[config.mk]
export PLATFORM = asap7
export DESIGN_NAME = arp_cache_table
export DESIGN_NICKNAME = d
export VERILOG_FILES = /design/src/rtl/arp_cache_table.sv
export SDC_FILE = /design/constraint.sdc
export NUM_CORES = 1
export LEC_CHECK = 0
export BUFFER_PORTS_ARGS = -buffer_cell BUFx2_ASAP7_75t_R
export CELL_PAD_IN_SITES_DETAIL_PLACEMENT = 0
export CELL_PAD_IN_SITES_GLOBAL_PLACEMENT = 1
export CORE_MARGIN = 1.2
export CORE_UTILIZATION = 35
export CORNER = TC
export CTS_BUF_LIST = BUFx2_ASAP7_75t_R
export CTS_CLUSTER_DIAMETER = 30
export DETAILED_ROUTE_END_ITERATION = 6
export GPL_TIMING_DRIVEN = 1
export HOLD_SLACK_MARGIN = 2.0
export PLACE_DENSITY_LB_ADDON = 0.05
export SYNTH_ARGS = -nofsm -noshare
export SYNTH_HDL_FRONTEND = slang
export SYNTH_SLANG_ARGS = --single-unit
[constraint.sdc]
# times in ps, capacitances in fF
create_clock -name aclk -period 1030 [get_ports aclk]
set_input_delay 154.5 -clock aclk [delete_from_list [all_inputs] [get_ports aclk]]
set_output_delay 154.5 -clock aclk [all_outputs]
set_load 0.5 [all_outputs]
[src/rtl/arp_cache_table.sv]
// Multi-entry ARP cache: learns IP->MAC bindings, ages them out, answers lookups
// and asks the TX path for an ARP request when a lookup misses.
module arp_cache_table #(
    parameter int unsigned ENTRIES     = 4,
    parameter int unsigned TICK_DIV    = 125000000,
    parameter int unsigned AGE_LIMIT   = 300,
    parameter int unsigned REQ_TIMEOUT = 1000000
) (
    input  logic                           aclk,
    input  logic                           aresetn,
    input  logic                           upd_valid,
    input  logic [31:0]                    upd_ip,
    input  logic [47:0]                    upd_mac,
    input  logic                           flush,
    input  logic                           lkp_valid,
    output logic                           lkp_ready,
    input  logic [31:0]                    lkp_ip,
    output logic                           rsp_valid,
    output logic                           rsp_hit,
    output logic [47:0]                    rsp_mac,
    output logic                           arp_req_start,
    output logic [31:0]                    arp_req_ip,
    input  logic                           arp_req_done,
    output logic [$clog2(ENTRIES+1)-1:0]   entry_count
);
    localparam int unsigned IW = $clog2(ENTRIES);
    localparam int unsigned CW = $clog2(ENTRIES + 1);
    localparam int unsigned AW = $clog2(AGE_LIMIT + 1);
    localparam int unsigned PW = (TICK_DIV > 1) ? $clog2(TICK_DIV) : 1;
    localparam int unsigned TW = (REQ_TIMEOUT > 1) ? $clog2(REQ_TIMEOUT) : 1;

    typedef enum logic [1:0] {S_IDLE, S_RESP, S_REQ, S_WAIT} state_t;

    logic [ENTRIES-1:0] valid_q, valid_d;
    logic [31:0]        ip_q  [ENTRIES];
    logic [47:0]        mac_q [ENTRIES];
    logic [AW-1:0]      age_q [ENTRIES];
    logic [AW-1:0]      age_d [ENTRIES];
    logic [PW-1:0]      presc_q;
    logic [CW-1:0]      count_d;

    logic               tick_c, upd_en_c;
    logic               match_any, free_any;
    logic [IW-1:0]      match_idx, free_idx, old_idx, sel_idx;
    logic [AW-1:0]      old_age;
    logic               lkp_hit_c;
    logic [47:0]        lkp_mac_c;

    state_t             state_q, state_d;
    logic [31:0]        pend_ip_q, pend_ip_d;
    logic [TW-1:0]      tmo_q, tmo_d;
    logic               lkp_ready_d, rsp_valid_d, rsp_hit_d, arp_req_start_d;
    logic [47:0]        rsp_mac_d;
    logic [31:0]        arp_req_ip_d;

    assign tick_c   = (presc_q == PW'(TICK_DIV - 1));
    assign upd_en_c = upd_valid && (upd_ip != 32'd0) && !flush;

    // Slot choice for an update: existing binding, else first free, else oldest
    always_comb begin : slot_select
        match_any = 1'b0;
        match_idx = '0;
        free_any  = 1'b0;
        free_idx  = '0;
        old_idx   = '0;
        old_age   = age_q[0];
        for (int i = int'(ENTRIES) - 1; i >= 0; i--) begin
            if (valid_q[i] && (ip_q[i] == upd_ip)) begin
                match_any = 1'b1;
                match_idx = IW'(i);
            end
            if (!valid_q[i]) begin
                free_any = 1'b1;
                free_idx = IW'(i);
            end
        end
        for (int i = 1; i < int'(ENTRIES); i++) begin
            if (age_q[i] > old_age) begin
                old_age = age_q[i];
                old_idx = IW'(i);
            end
        end
        sel_idx = match_any ? match_idx : (free_any ? free_idx : old_idx);
    end

    // Next valid/age state: flush > update > aging
    always_comb begin : table_next
        valid_d = valid_q;
        age_d   = age_q;
        count_d = '0;
        for (int i = 0; i < int'(ENTRIES); i++) begin
            if (flush) begin
                valid_d[i] = 1'b0;
            end else if (upd_en_c && (sel_idx == IW'(i))) begin
                valid_d[i] = 1'b1;
                age_d[i]   = '0;
            end else if (tick_c && valid_q[i]) begin
                age_d[i] = age_q[i] + AW'(1);
                if (age_q[i] == AW'(AGE_LIMIT - 1)) begin
                    valid_d[i] = 1'b0;
                end
            end
            count_d = count_d + CW'(valid_d[i]);
        end
    end

    always_ff @(posedge aclk) begin : table_reg
        if (!aresetn) begin
            valid_q     <= '0;
            presc_q     <= '0;
            entry_count <= '0;
            for (int i = 0; i < int'(ENTRIES); i++) begin
                ip_q[i]  <= '0;
                mac_q[i] <= '0;
                age_q[i] <= '0;
            end
        end else begin
            valid_q     <= valid_d;
            age_q       <= age_d;
            presc_q     <= tick_c ? '0 : presc_q + PW'(1);
            entry_count <= count_d;
            if (upd_en_c) begin
                ip_q[sel_idx]  <= upd_ip;
                mac_q[sel_idx] <= upd_mac;
            end
        end
    end

    // Lookup compares against the table as it stands before the accepting edge
    always_comb begin : lkp_match
        lkp_hit_c = 1'b0;
        lkp_mac_c = '0;
        for (int i = 0; i < int'(ENTRIES); i++) begin
            if (valid_q[i] && (ip_q[i] == lkp_ip)) begin
                lkp_hit_c = 1'b1;
                lkp_mac_c = lkp_mac_c | mac_q[i];
            end
        end
    end

    always_comb begin : fsm_next
        state_d         = state_q;
        pend_ip_d       = pend_ip_q;
        tmo_d           = tmo_q;
        rsp_valid_d     = 1'b0;
        rsp_hit_d       = rsp_hit;
        rsp_mac_d       = rsp_mac;
        arp_req_start_d = 1'b0;
        arp_req_ip_d    = arp_req_ip;
        case (state_q)
            S_IDLE: begin
                if (lkp_valid && lkp_ready) begin
                    state_d     = S_RESP;
                    rsp_valid_d = 1'b1;
                    rsp_hit_d   = lkp_hit_c;
                    rsp_mac_d   = lkp_mac_c;
                    pend_ip_d   = lkp_ip;
                end
            end
            S_RESP: begin
                if (rsp_hit) begin
                    state_d = S_IDLE;
                end else begin
                    state_d         = S_REQ;
                    arp_req_start_d = 1'b1;
                    arp_req_ip_d    = pend_ip_q;
                end
            end
            S_REQ: begin
                state_d = S_WAIT;
                tmo_d   = '0;
            end
            S_WAIT: begin
                if (arp_req_done || (upd_valid && (upd_ip == arp_req_ip)) ||
                    (tmo_q == TW'(REQ_TIMEOUT - 1))) begin
                    state_d = S_IDLE;
                end else begin
                    tmo_d = tmo_q + TW'(1);
                end
            end
            default: state_d = S_IDLE;
        endcase
        lkp_ready_d = (state_d == S_IDLE);
    end

    always_ff @(posedge aclk) begin : fsm_reg
        if (!aresetn) begin
            state_q       <= S_IDLE;
            pend_ip_q     <= '0;
            tmo_q         <= '0;
            lkp_ready     <= 1'b0;
            rsp_valid     <= 1'b0;
            rsp_hit       <= 1'b0;
            rsp_mac       <= '0;
            arp_req_start <= 1'b0;
            arp_req_ip    <= '0;
        end else begin
            state_q       <= state_d;
            pend_ip_q     <= pend_ip_d;
            tmo_q         <= tmo_d;
            lkp_ready     <= lkp_ready_d;
            rsp_valid     <= rsp_valid_d;
            rsp_hit       <= rsp_hit_d;
            rsp_mac       <= rsp_mac_d;
            arp_req_start <= arp_req_start_d;
            arp_req_ip    <= arp_req_ip_d;
        end
    end

endmodule

==> flow_summary_export.csv, run 1 <==
group,metric,value,unit
synth,synth_area,405,µm²
worst_hold_path,hp-class,"reg2reg",
worst_hold_path,hold_depth,1,
detailed_routing,via_per_inst,8.50,
timing,worst_pin_slew,320,ps
clock_network,cts_max_level,3,
synth,yosys_warnings,1,
placed_design,globalplace.congestion,0.634,
synth,ys.flop_type,"DFFHQNx1",
floorplanning,std_cell_rows,125,
run,cap_violations,0,
critical_path,required,1145,ps
clock_network,cts.clk_slew.worst_paths,27,ps
clock_network,insertion_delay,131,ps
clock_network,cts_buffers,101,
critical_path,max_stage_delay,92,ps
critical_path,cpMostUsedCell,"AO21x1",
synth,postSynthCellCount,3235,
detailed_routing,detail_route.first_pass.iterations,4,
power,peakVddDrop,840,µV
layout,multiInputGateArea,209,µm²
critical_path,reg2reg_setup_slack,46,ps
synth,synth_compound_area_share,23.0,%
global_routing,grt_pass1_vias,27800,
detailed_routing,vias,31400,
clock_network,cts.path.max_buffers,3,
clock_network,cts_sinks,528,
outcome,status,"complete, but fails checks",
synth,yosys.area_share.simple,21.3,%
layout,n_fill_cell,5702,
critical_path,rr_endpoint,"ip_q[0][19]$_SDFFCE_PN0P_",
detailed_routing,drt_drc_violations_left,0,
critical_path,crit_fanout,47,
floorplanning,die_x,36.4,µm
critical_path,crit_chain,"XOR2x2 -> OR4x1 -> AOI211x1 -> OA31x2 -> AO21x1 -> AND4x1 -> AND4x2 -> AOI211x1 -> AO21x1 -> AO32x1 -> OR5x1 -> OR5x1 -> OA211x2 -> AO21x1 -> OR2x2 -> BUFx6f -> AND3x1 -> AO21x1",
power,power_density,3010,nW/µm²
worst_hold_path,min-delay-start,"pend_ip_q[6]$_SDFFE_PN0P_",
timing,fin_crit_sh,95.5,%
global_routing,grt_first_pass_wirelength,18.4,mm
floorplanning,dieArea,1330,µm²
timing,fin_tns_setup,0,ps
timing,grt_setup_unrepaired,"false",
synth,synthesis.nets,3353,
synth,synth.avg_cell_area,0.125,µm²
layout,drive_gt1_share,24.1,%
floorplanning,start_util,35.4,%
floorplanning,pin_count,205,
detailed_routing,drtAntennaViolNets,0,
critical_path,crit_type,"reg2reg",
clock_network,holdBufCountCts,0,
detailed_routing,drt_first_iter_violations,844,
critical_path,rr_startpoint,"age_q[26]$_SDFFE_PN0P_",
synth,yosysSeqAreaShare,38.0,%
clock_network,cts.repair.resized,0,
critical_path,crit_path_start_kind,"register",
synth,yosysUniqueCellTypes,44,
layout,regArea,154,µm²
global_routing,grt_overflow,0,
placed_design,port_buffers,204,
floorplanning,die_h,36.4,µm
worst_hold_path,hold_end,"arp_req_ip[6]$_SDFFE_PN0P_",
layout,post-route-util,37.2,%
synth,synth_comb_area_leader,"compound AO/OA/AOI/OAI gates",
synth,synth_seq_cells,528,
detailed_routing,wl,13.2,mm
clock_network,cts-root-buf,"BUFx2",
critical_path,r2r_cells,18,
global_routing,grt_util_all_layers,11.5,%
clock_network,cts_setup_buffers,0,
timing,finalHoldViolations,0,
timing,final_max_slew_viol_count,3,
floorplanning,core_area,1140,µm²
timing,relSlewSlack,-0.0670,%
timing,max_clock_freq,1020,MHz
global_routing,grt_max_degree,138,
layout,fin_nets,3443,
timing,setup_violations,0,
power,power_leakage,385,nW
timing,finClkSkew,15.8,ps
critical_path,critPathSlowestCell,"OA31x2",
layout,syn_to_final_growth,5.17,%
layout,diodes,0,
clock_network,cts_tree,"built",
synth,synth_xor_area_share,7.22,%
outcome,violations,"slew limit",
critical_path,arrival,1099,ps
synth,async_flop_share,0,%
synth,synthAdderAreaFrac,0.0973,%
timing,fin_crit,984,ps
detailed_routing,avgRoutedWirePerCell,3.58,µm
placed_design,dp_hpwl,8.83,mm
critical_path,critPathCaptureType,"register",
how the worst max path moves through the flow:
stage	from	end	slack (ps)
CTS	age_q[26]$_SDFFE_PN0P_	mac_q[0][37]$_SDFFCE_PN0P_	58
floorplan	age_q[35]$_SDFFE_PN0P_	age_q[32]$_SDFFE_PN0P_	220
finish	age_q[26]$_SDFFE_PN0P_	ip_q[0][19]$_SDFFCE_PN0P_	46
global route	age_q[26]$_SDFFE_PN0P_	ip_q[0][26]$_SDFFCE_PN0P_	12
detailed placement	age_q[26]$_SDFFE_PN0P_	mac_q[1][16]$_SDFFCE_PN0P_	75
global placement	age_q[20]$_SDFFE_PN0P_	mac_q[1][12]$_SDFFCE_PN0P_	89
critical path: cells and delay by family, from the launching register on:
family	cells	cell delay (ps)
flops	1	76
xor+xnor	1	41
simple gates	7	328
buf+inv	1	49
compound gates	9	442
area by class of cell:
cell class | instances | share of cell area (%)
clock buffer | 140 | 2.40
clock inverter | 22 | 0.332
inverter | 504 | 5.18
multi-input combinational | 1945 | 49.1
sequential | 528 | 36.2
tap | 313 | 2.14
timing repair buffer | 245 | 4.63
cell usage after synthesis (all sizes together), types with 23 or more instances:
cell type,n,share of area [%]
DFFHQN,528,38
INV,504,5.4
AND3,473,10
AO21,366,7.9
BUF,258,4.8
OAI22,169,6.1
XNOR2,159,6.3
NAND2,110,2.4
OR3,109,2.4
OA211,89,2.6
OR4,68,1.7
AO22,61,2.0
AND2,54,1.2
OR5,45,1.3
OR2,33,0.71
OA21,26,0.66
AO221,25,0.90
XOR2,23,0.91
kinds of logic after synthesis:
| family | Yosys count |
|---|---|
| fa+ha+maj | 3 |
| simple gates | 945 |
| flops | 528 |
| xor+xnor | 182 |
| buf+inv | 762 |
| compound gates | 815 |
flip-flops by register name, summed over array words and instances, names as in the netlist, 20 cells and up:
signal      count
age_q          36
arp_req_ip     32
ip_q          128
mac_q         192
pend_ip_q      32
presc_q        27
rsp_mac        48
tmo_q          20
metrics by stage:
stage,total power [W],hold WS [ps],area [µm²],setup slack [ps],std cells
global placement,0.000929,54.2,414,89.2,3535
finish,0.00128,49.1,426,46.3,3697
floorplan,0.000871,53.1,405,220,3235
CTS,0.00129,45.1,426,57.9,3697
global route,0.00133,42.0,426,12.1,3697
detailed placement,0.000929,54.3,414,75.0,3535
metal layers:
layer  up-vias  wire length (µm)  global-route usage [%]
M4         350              1300                    3.71
M5           8               414                    2.49
M3        1991              6240                    23.2
M2       17700              5250                    26.7
M7           -                 0                       0
M6           0                21                   0.113
M1       11300                 -                       -
report_power, final:
group | leakage, nW | internal, W | switching (W)
sequential | 116 | 0.000660 | 0.0000217
combinational | 258 | 0.0000988 | 0.000122
clock | 10.9 | 0.000140 | 0.000237
total | 385 | 0.000899 | 0.000381
placed cells by master, fill, tap and decap left out, types with 4 or more instances in the layout:
master and n:
OAI22x1 169, NAND3x1 6, AO222x2 8, OAI21x1 22, OA21x2 26, DFFHQNx1 528, AND5x1 4, BUFx2 343
AO22x1 61, AND3x1 473, INVx1 504, XOR2x2 23, AOI22x1 4, OR2x2 33, BUFx6f 16, AOI211x1 14
AO21x1 366, OR4x1 68, AO221x1 25, INVx2 18, OR5x1 45, NAND2x1 108, NOR2x1 22, AND4x1 17
OR3x1 109, AND2x2 52, AOI21x1 13, OA211x2 89, XNOR2x2 158, BUFx3 23, AO32x1 5, AO211x2 6
Note: power is estimated with default switching activity, not from simulation.
==> run 2, diff against run 1 <==
--- a/config.mk
+++ b/config.mk
@@ -10,5 +10,5 @@
 export CELL_PAD_IN_SITES_GLOBAL_PLACEMENT = 1
 export CORE_MARGIN = 1.2
-export CORE_UTILIZATION = 35
+export CORE_UTILIZATION = 50
 export CORNER = TC
 export CTS_BUF_LIST = BUFx2_ASAP7_75t_R
@@ -18,4 +18,5 @@
 export HOLD_SLACK_MARGIN = 2.0
 export PLACE_DENSITY_LB_ADDON = 0.05
+export SLEW_MARGIN = 20
 export SYNTH_ARGS = -nofsm -noshare
 export SYNTH_HDL_FRONTEND = slang
==> constraint.sdc (replaced) <==
# times in ps, capacitances in fF
create_clock -name aclk -period 1030 [get_ports aclk]
set_input_delay 51.5 -clock aclk [delete_from_list [all_inputs] [get_ports aclk]]
set_output_delay 51.5 -clock aclk [all_outputs]
set_load 0.5 [all_outputs]
==> run 2 against run 1 <==
The run now ends clean. Global-route usage up 2.8 points. Die area is 28% lower. Sequential power barely moved. Routed wire length shrank 9.9%. Clock power fell by 2%. Utilization grew 19 points. Highest routed layer is now M7. Design area is 4.9% higher. Count of clock-buffer cells in the layout decreased by 1.
==> flow_summary_export.csv, run 2 (synthesis gave the netlist of run 1 again) <==
group,metric,value,unit
clock_network,cts.clk_slew.worst_paths,25,ps
critical_path,crit_fanout,60,
power,power_density,2890,nW/µm²
outcome,status,"finished clean",
clock_network,cts-root-buf,"BUFx2",
global_routing,grt_util_all_layers,14.4,%
layout,multiInputGateArea,209,µm²
timing,finalHoldViolations,0,
floorplanning,pin_count,205,
clock_network,cts_buffers,96,
layout,post-route-util,56.0,%
clock_network,cts.path.max_buffers,3,
critical_path,max_stage_delay,95,ps
critical_path,crit_buf_inv,2,
global_routing,grt_max_degree,146,
critical_path,cpMostUsedCell,"AO21x1",
layout,fin_nets,3742,
clock_network,cts_max_level,3,
timing,grt_setup_unrepaired,"false",
layout,layoutNonFillerInstCount,3948,
timing,worst_pin_slew,250,ps
timing,final_max_slew_viol_count,0,
detailed_routing,wl,11.9,mm
run,cap_violations,0,
timing,max_clock_freq,997,MHz
timing,fin_tns_setup,0,ps
critical_path,critPathSlowestCell,"OA31x2",
placed_design,globalplace.congestion,0.661,
timing,setup_violations,0,
worst_hold_path,hp-class,"in2reg",
layout,largest_reg_flops,192,
detailed_routing,drtAntennaViolNets,0,
floorplanning,dieArea,952,µm²
global_routing,grt_overflow,0,
timing,relSlewSlack,22.0,%
placed_design,dp_hpwl,7.74,mm
floorplanning,die_h,30.9,µm
layout,final_common_cell,"BUFx2",
floorplanning,std_cell_rows,104,
layout,largest-register,"mac_q",
detailed_routing,vias,32900,
detailed_routing,drt_drc_violations_left,0,
floorplanning,core_area,798,µm²
global_routing,grt_first_pass_wirelength,17.2,mm
detailed_routing,via_per_inst,8.32,
critical_path,arrival,1109,ps
clock_network,cts_setup_buffers,0,
layout,syn_to_final_growth,10.4,%
critical_path,critPathCaptureType,"register",
floorplanning,start_util,50.7,%
detailed_routing,wl_m2,4.27,mm
layout,diodes,0,
clock_network,cts_tree,"built",
timing,finClkSkew,15.9,ps
detailed_routing,drt_first_iter_violations,1028,
layout,regArea,154,µm²
timing,hold_slack,16.2,ps
timing,fin_ws,27.4,ps
critical_path,crit_type,"reg2reg",
timing,fin_crit_sh,97.3,%
clock_network,insertion_delay,125,ps
critical_path,r2r_cells,19,
placed_design,dpl_worst_slack,55.0,ps
layout,reg_top3,"mac_q x192, ip_q x128, rsp_mac x48",
power,power_leakage,408,nW
critical_path,cp_top_family,"compound AO/OA/AOI/OAI gates",
layout,n_fill_cell,4294,
detailed_routing,wl_m3,5.64,mm
placed_design,port_buffers,204,
detailed_routing,m4_length,1.44,mm
detailed_routing,detail_route.first_pass.iterations,4,
critical_path,crit_path_start_kind,"register",
placed_design,dp_cells,3473,
layout,final_cell_mix,"BUFx2 (655), DFFHQNx1 (528), INVx1 (504)",
detailed_routing,avgRoutedWirePerCell,3.02,µm
critical_path,crit_cells,19,
layout,drive_gt1_share,30.3,%
global_routing,grt_pass1_vias,29400,
power,peakVddDrop,1130,µV
worst_hold_path,hold_depth,4,
timing,fin_crit,1003,ps
critical_path,crit_chain,"XOR2x2 -> OR4x1 -> AOI211x1 -> OA31x2 -> AO21x1 -> AND4x1 -> AND4x2 -> AOI211x1 -> AO21x1 -> AO32x1 -> OR5x1 -> OR5x1 -> OA211x2 -> AO21x1 -> NAND2x2 -> BUFx6f -> AND3x1 -> AO21x1 -> BUFx2",
clock_network,cts_sinks,528,
floorplanning,die_x,30.9,µm
critical_path,required,1136,ps
==> run 2: cell count changes in the layout (fill, tap and decap cells not counted), sizes merged <==
cell,previous run,this run
BUF,385,688
==> run 2: routing by layer <==
| layer | vias to the layer above | track usage [%] | part of all wire [%] |
|---|---|---|---|
| M7 | - | 0.0290 | 0.017 |
| M6 | 2 | 0.344 | 0.44 |
| M1 | 11900 | - | - |
| M4 | 508 | 4.50 | 12 |
| M3 | 2453 | 28.8 | 47 |
| M5 | 24 | 4.19 | 4.4 |
| M2 | 17900 | 32.3 | 36 |
==> run 2: tightest hold or removal path: stages <==
cell and delay [ps]:
BUFx2 15, BUFx2 33, AND3x1 30, AO21x1 23
==> run 2: area by class of cell <==
cell class	count	share of cell area, %
repair buffers	549	9.49
clock inverters	22	0.313
inverters	504	4.93
clock buffers	139	2.27
flip-flops and latches	528	34.5
multi-input cells	1945	46.8
well taps	261	1.70
==> run 2: what timing repair did <==
item,4_1_cts,5_1_grt
gates resized for setup,0,0
setup endpoints to repair,0,1
hold endpoints to repair,358,130
hold buffers,256,57
==> run 2: final timing paths <==
kind	startpoint	end	slack, ps
worst max-delay path	age_q[34]$_SDFFE_PN0P_	mac_q[1][47]$_SDFFCE_PN0P_	27
worst min-delay path	upd_ip[16]	ip_q[3][16]$_DFFE_PP_	16
worst max register to register	age_q[34]$_SDFFE_PN0P_	mac_q[1][47]$_SDFFCE_PN0P_	27
worst min register to register	pend_ip_q[29]$_SDFFE_PN0P_	arp_req_ip[29]$_SDFFE_PN0P_	49
==> run 2: power by group <==
group | switching (W) | internal (W) | leakage (nW)
logic | 0.000125 | 0.000116 | 282
registers | 0.0000218 | 0.000660 | 116
clock network | 0.000231 | 0.000139 | 10.8
total | 0.000378 | 0.000915 | 408
==> run 2: per-stage QoR <==
step | power (W) | area [µm²]
3_3_place_gp | 0.000924 | 412
5_1_grt | 0.00133 | 447
4_1_cts | 0.00129 | 442
2_1_floorplan | 0.000871 | 405
6_report | 0.00129 | 447
3_5_place_dp | 0.000926 | 412
==> run 3, diff against run 2 <==
- CELL_PAD_IN_SITES_DETAIL_PLACEMENT: 0 -> 1
==> run 3 against run 2 <==
Non-clock buffer count decreased by 20. Maximum frequency increased by 1.9%. Combinational power about the same. Via count increased by 1.3%. Routed wire length increased by 4.7%. Setup slack improved by 19 ps. Total power increased by 1.3%. Register-to-register slack improved by 19 ps. Die area unchanged. Critical path type unchanged.
==> flow_summary_export.csv, run 3 (synthesis gave the netlist of run 1 again) <==
group,metric,value,unit
floorplanning,dieArea,952,µm²
floorplanning,pin_count,205,
floorplanning,die_x,30.9,µm
global_routing,grt_pass1_vias,30800,
critical_path,crit_type,"reg2reg",
critical_path,r2r_cells,18,
clock_network,cts_buffers,97,
clock_network,cts.clk_slew.worst_paths,28,ps
detailed_routing,m4_length,1.51,mm
detailed_routing,avgRoutedWirePerCell,3.17,µm
detailed_routing,wl_m2,4.38,mm
layout,drive_gt1_share,30.2,%
floorplanning,core_area,798,µm²
power,power_density,2930,nW/µm²
placed_design,dp_hpwl,8.12,mm
critical_path,crit_fanout,72,
floorplanning,start_util,50.7,%
critical_path,rr_startpoint,"age_q[34]$_SDFFE_PN0P_",
critical_path,required,1140,ps
layout,fin_area,446,µm²
worst_hold_path,hold_end,"pend_ip_q[10]$_SDFFE_PN0P_",
worst_hold_path,min-delay-start,"lkp_ip[10]",
critical_path,arrival,1094,ps
clock_network,cts_sinks,528,
clock_network,cts.path.max_buffers,3,
detailed_routing,vias,33300,
placed_design,dpl_worst_slack,58.8,ps
global_routing,grt_max_degree,146,
timing,setup_violations,0,
detailed_routing,drt_drc_violations_left,0,
placed_design,port_buffers,204,
layout,final_cell_mix,"BUFx2 (641), DFFHQNx1 (528), INVx1 (504)",
critical_path,reg2reg_setup_slack,46,ps
clock_network,cts-root-buf,"BUFx2",
timing,relSlewSlack,21.0,%
global_routing,grt_first_pass_wirelength,18.0,mm
floorplanning,std_cell_rows,104,
floorplanning,die_h,30.9,µm
detailed_routing,wl,12.5,mm
outcome,status,"finished clean",
timing,max_clock_freq,1020,MHz
global_routing,grt_util_all_layers,15.0,%
power,peakVddDrop,1190,µV
timing,final_max_slew_viol_count,0,
clock_network,cts_tree,"built",
run,cap_violations,0,
clock_network,cts_max_level,3,
placed_design,globalplace.congestion,0.661,
detailed_routing,detail_route.first_pass.iterations,7,
layout,syn_to_final_growth,10.3,%
timing,finalHoldViolations,0,
detailed_routing,drtAntennaViolNets,0,
timing,grt_setup_unrepaired,"false",
layout,largest_reg_flops,192,
worst_hold_path,hp-class,"in2reg",
timing,finClkSkew,18.5,ps
power,finalPower,0.00131,W
timing,fin_tns_setup,0,ps
clock_network,insertion_delay,129,ps
timing,fin_ws,46.0,ps
detailed_routing,via_per_inst,8.44,
layout,reg_top3,"mac_q x192, ip_q x128, rsp_mac x48",
critical_path,critPathCaptureType,"register",
clock_network,cts_setup_buffers,0,
power,power_leakage,408,nW
placed_design,placed_cell_area,412,µm²
layout,fin_nets,3724,
detailed_routing,wl_m3,5.97,mm
detailed_routing,drt_first_iter_violations,854,
clock_network,cts.repair.resized,0,
layout,post-route-util,56.0,%
timing,worst_pin_slew,253,ps
timing,fin_crit_sh,95.5,%
layout,final_common_cell,"BUFx2",
layout,diodes,0,
worst_hold_path,hold_depth,4,
timing,fin_crit,984,ps
critical_path,rr_endpoint,"mac_q[0][44]$_SDFFCE_PN0P_",
layout,largest-register,"mac_q",
global_routing,grt_overflow,0,
critical_path,crit_path_start_kind,"register",
run 3: cell count changes in the layout (fill, tap and decap cells not counted), sizes merged:
cell | before | now
BUF | 688 | 674
INV | 526 | 532
OA31 | 1 | 2
run 3: final cells by class:
class / count / area (µm²)
clock buffers: 145 / 10.6
clock inverters: 28 / 1.75
fillers: 5808 / 351
inverters: 504 / 22.0
multi-input cells: 1946 / 209
flip-flops and latches: 528 / 154
well taps: 261 / 7.61
repair buffers: 529 / 40.9
run 3: what timing repair did:
| action | in CTS | in global routing |
|---|---|---|
| setup endpoints to repair | 0 | 25 |
| hold buffers | 254 | 39 |
| endpoints found under the hold margin | 358 | 90 |
run 3: worst max-delay path, cell delays in order (launching register included):
cell	delay (ps)
DFFHQNx1	82
XOR2x2	41
OR4x1	45
OR4x1	44
OA31x2	62
NAND3x1	40
AND4x1	38
AND5x2	49
AOI211x1	43
AO21x1	65
AO32x1	48
OR5x1	53
OR5x1	43
OA211x2	46
AO21x1	55
OR2x2	63
BUFx10	50
AND3x1	38
AO21x1	22
run 3: power breakdown:
group / leakage [nW] / internal, W / switching [W]
clock network: 11.5 / 0.000145 / 0.000240
logic: 280 / 0.000114 / 0.000128
registers: 116 / 0.000660 / 0.0000223
run 3: worst max path at each step:
stage | from | endpoint | slack, ps | cells past startpoint
2_1_floorplan | age_q[35]$_SDFFE_PN0P_ | age_q[32]$_SDFFE_PN0P_ | 220 | 23
6_report | age_q[34]$_SDFFE_PN0P_ | mac_q[0][44]$_SDFFCE_PN0P_ | 46 | 18
3_5_place_dp | age_q[34]$_SDFFE_PN0P_ | ip_q[0][19]$_SDFFCE_PN0P_ | 59 | 18
4_1_cts | age_q[34]$_SDFFE_PN0P_ | ip_q[0][19]$_SDFFCE_PN0P_ | 36 | 18
3_3_place_gp | age_q[34]$_SDFFE_PN0P_ | ip_q[0][28]$_SDFFCE_PN0P_ | 70 | 18
5_1_grt | age_q[34]$_SDFFE_PN0P_ | ip_q[0][23]$_SDFFCE_PN0P_ | 15 | 18
run 3: layer usage:
layer  vias up  part of all wire, %  GRT usage (%)
M5          20                  4.7           4.48
M4         498                   12           4.47
M3        2515                   48           30.9
M2       18300                   35           33.0
M6           2                 0.22          0.182
M1       11900                    -              -
M7           -                0.024              0
run 3: metrics by stage:
stage          hold slack, ps  std cells
2_1_floorplan            53.1       3235
3_3_place_gp             54.2       3470
3_5_place_dp             54.2       3473
4_1_cts                  2.08       3900
5_1_grt                  2.19       3941
6_report                 13.5       3941
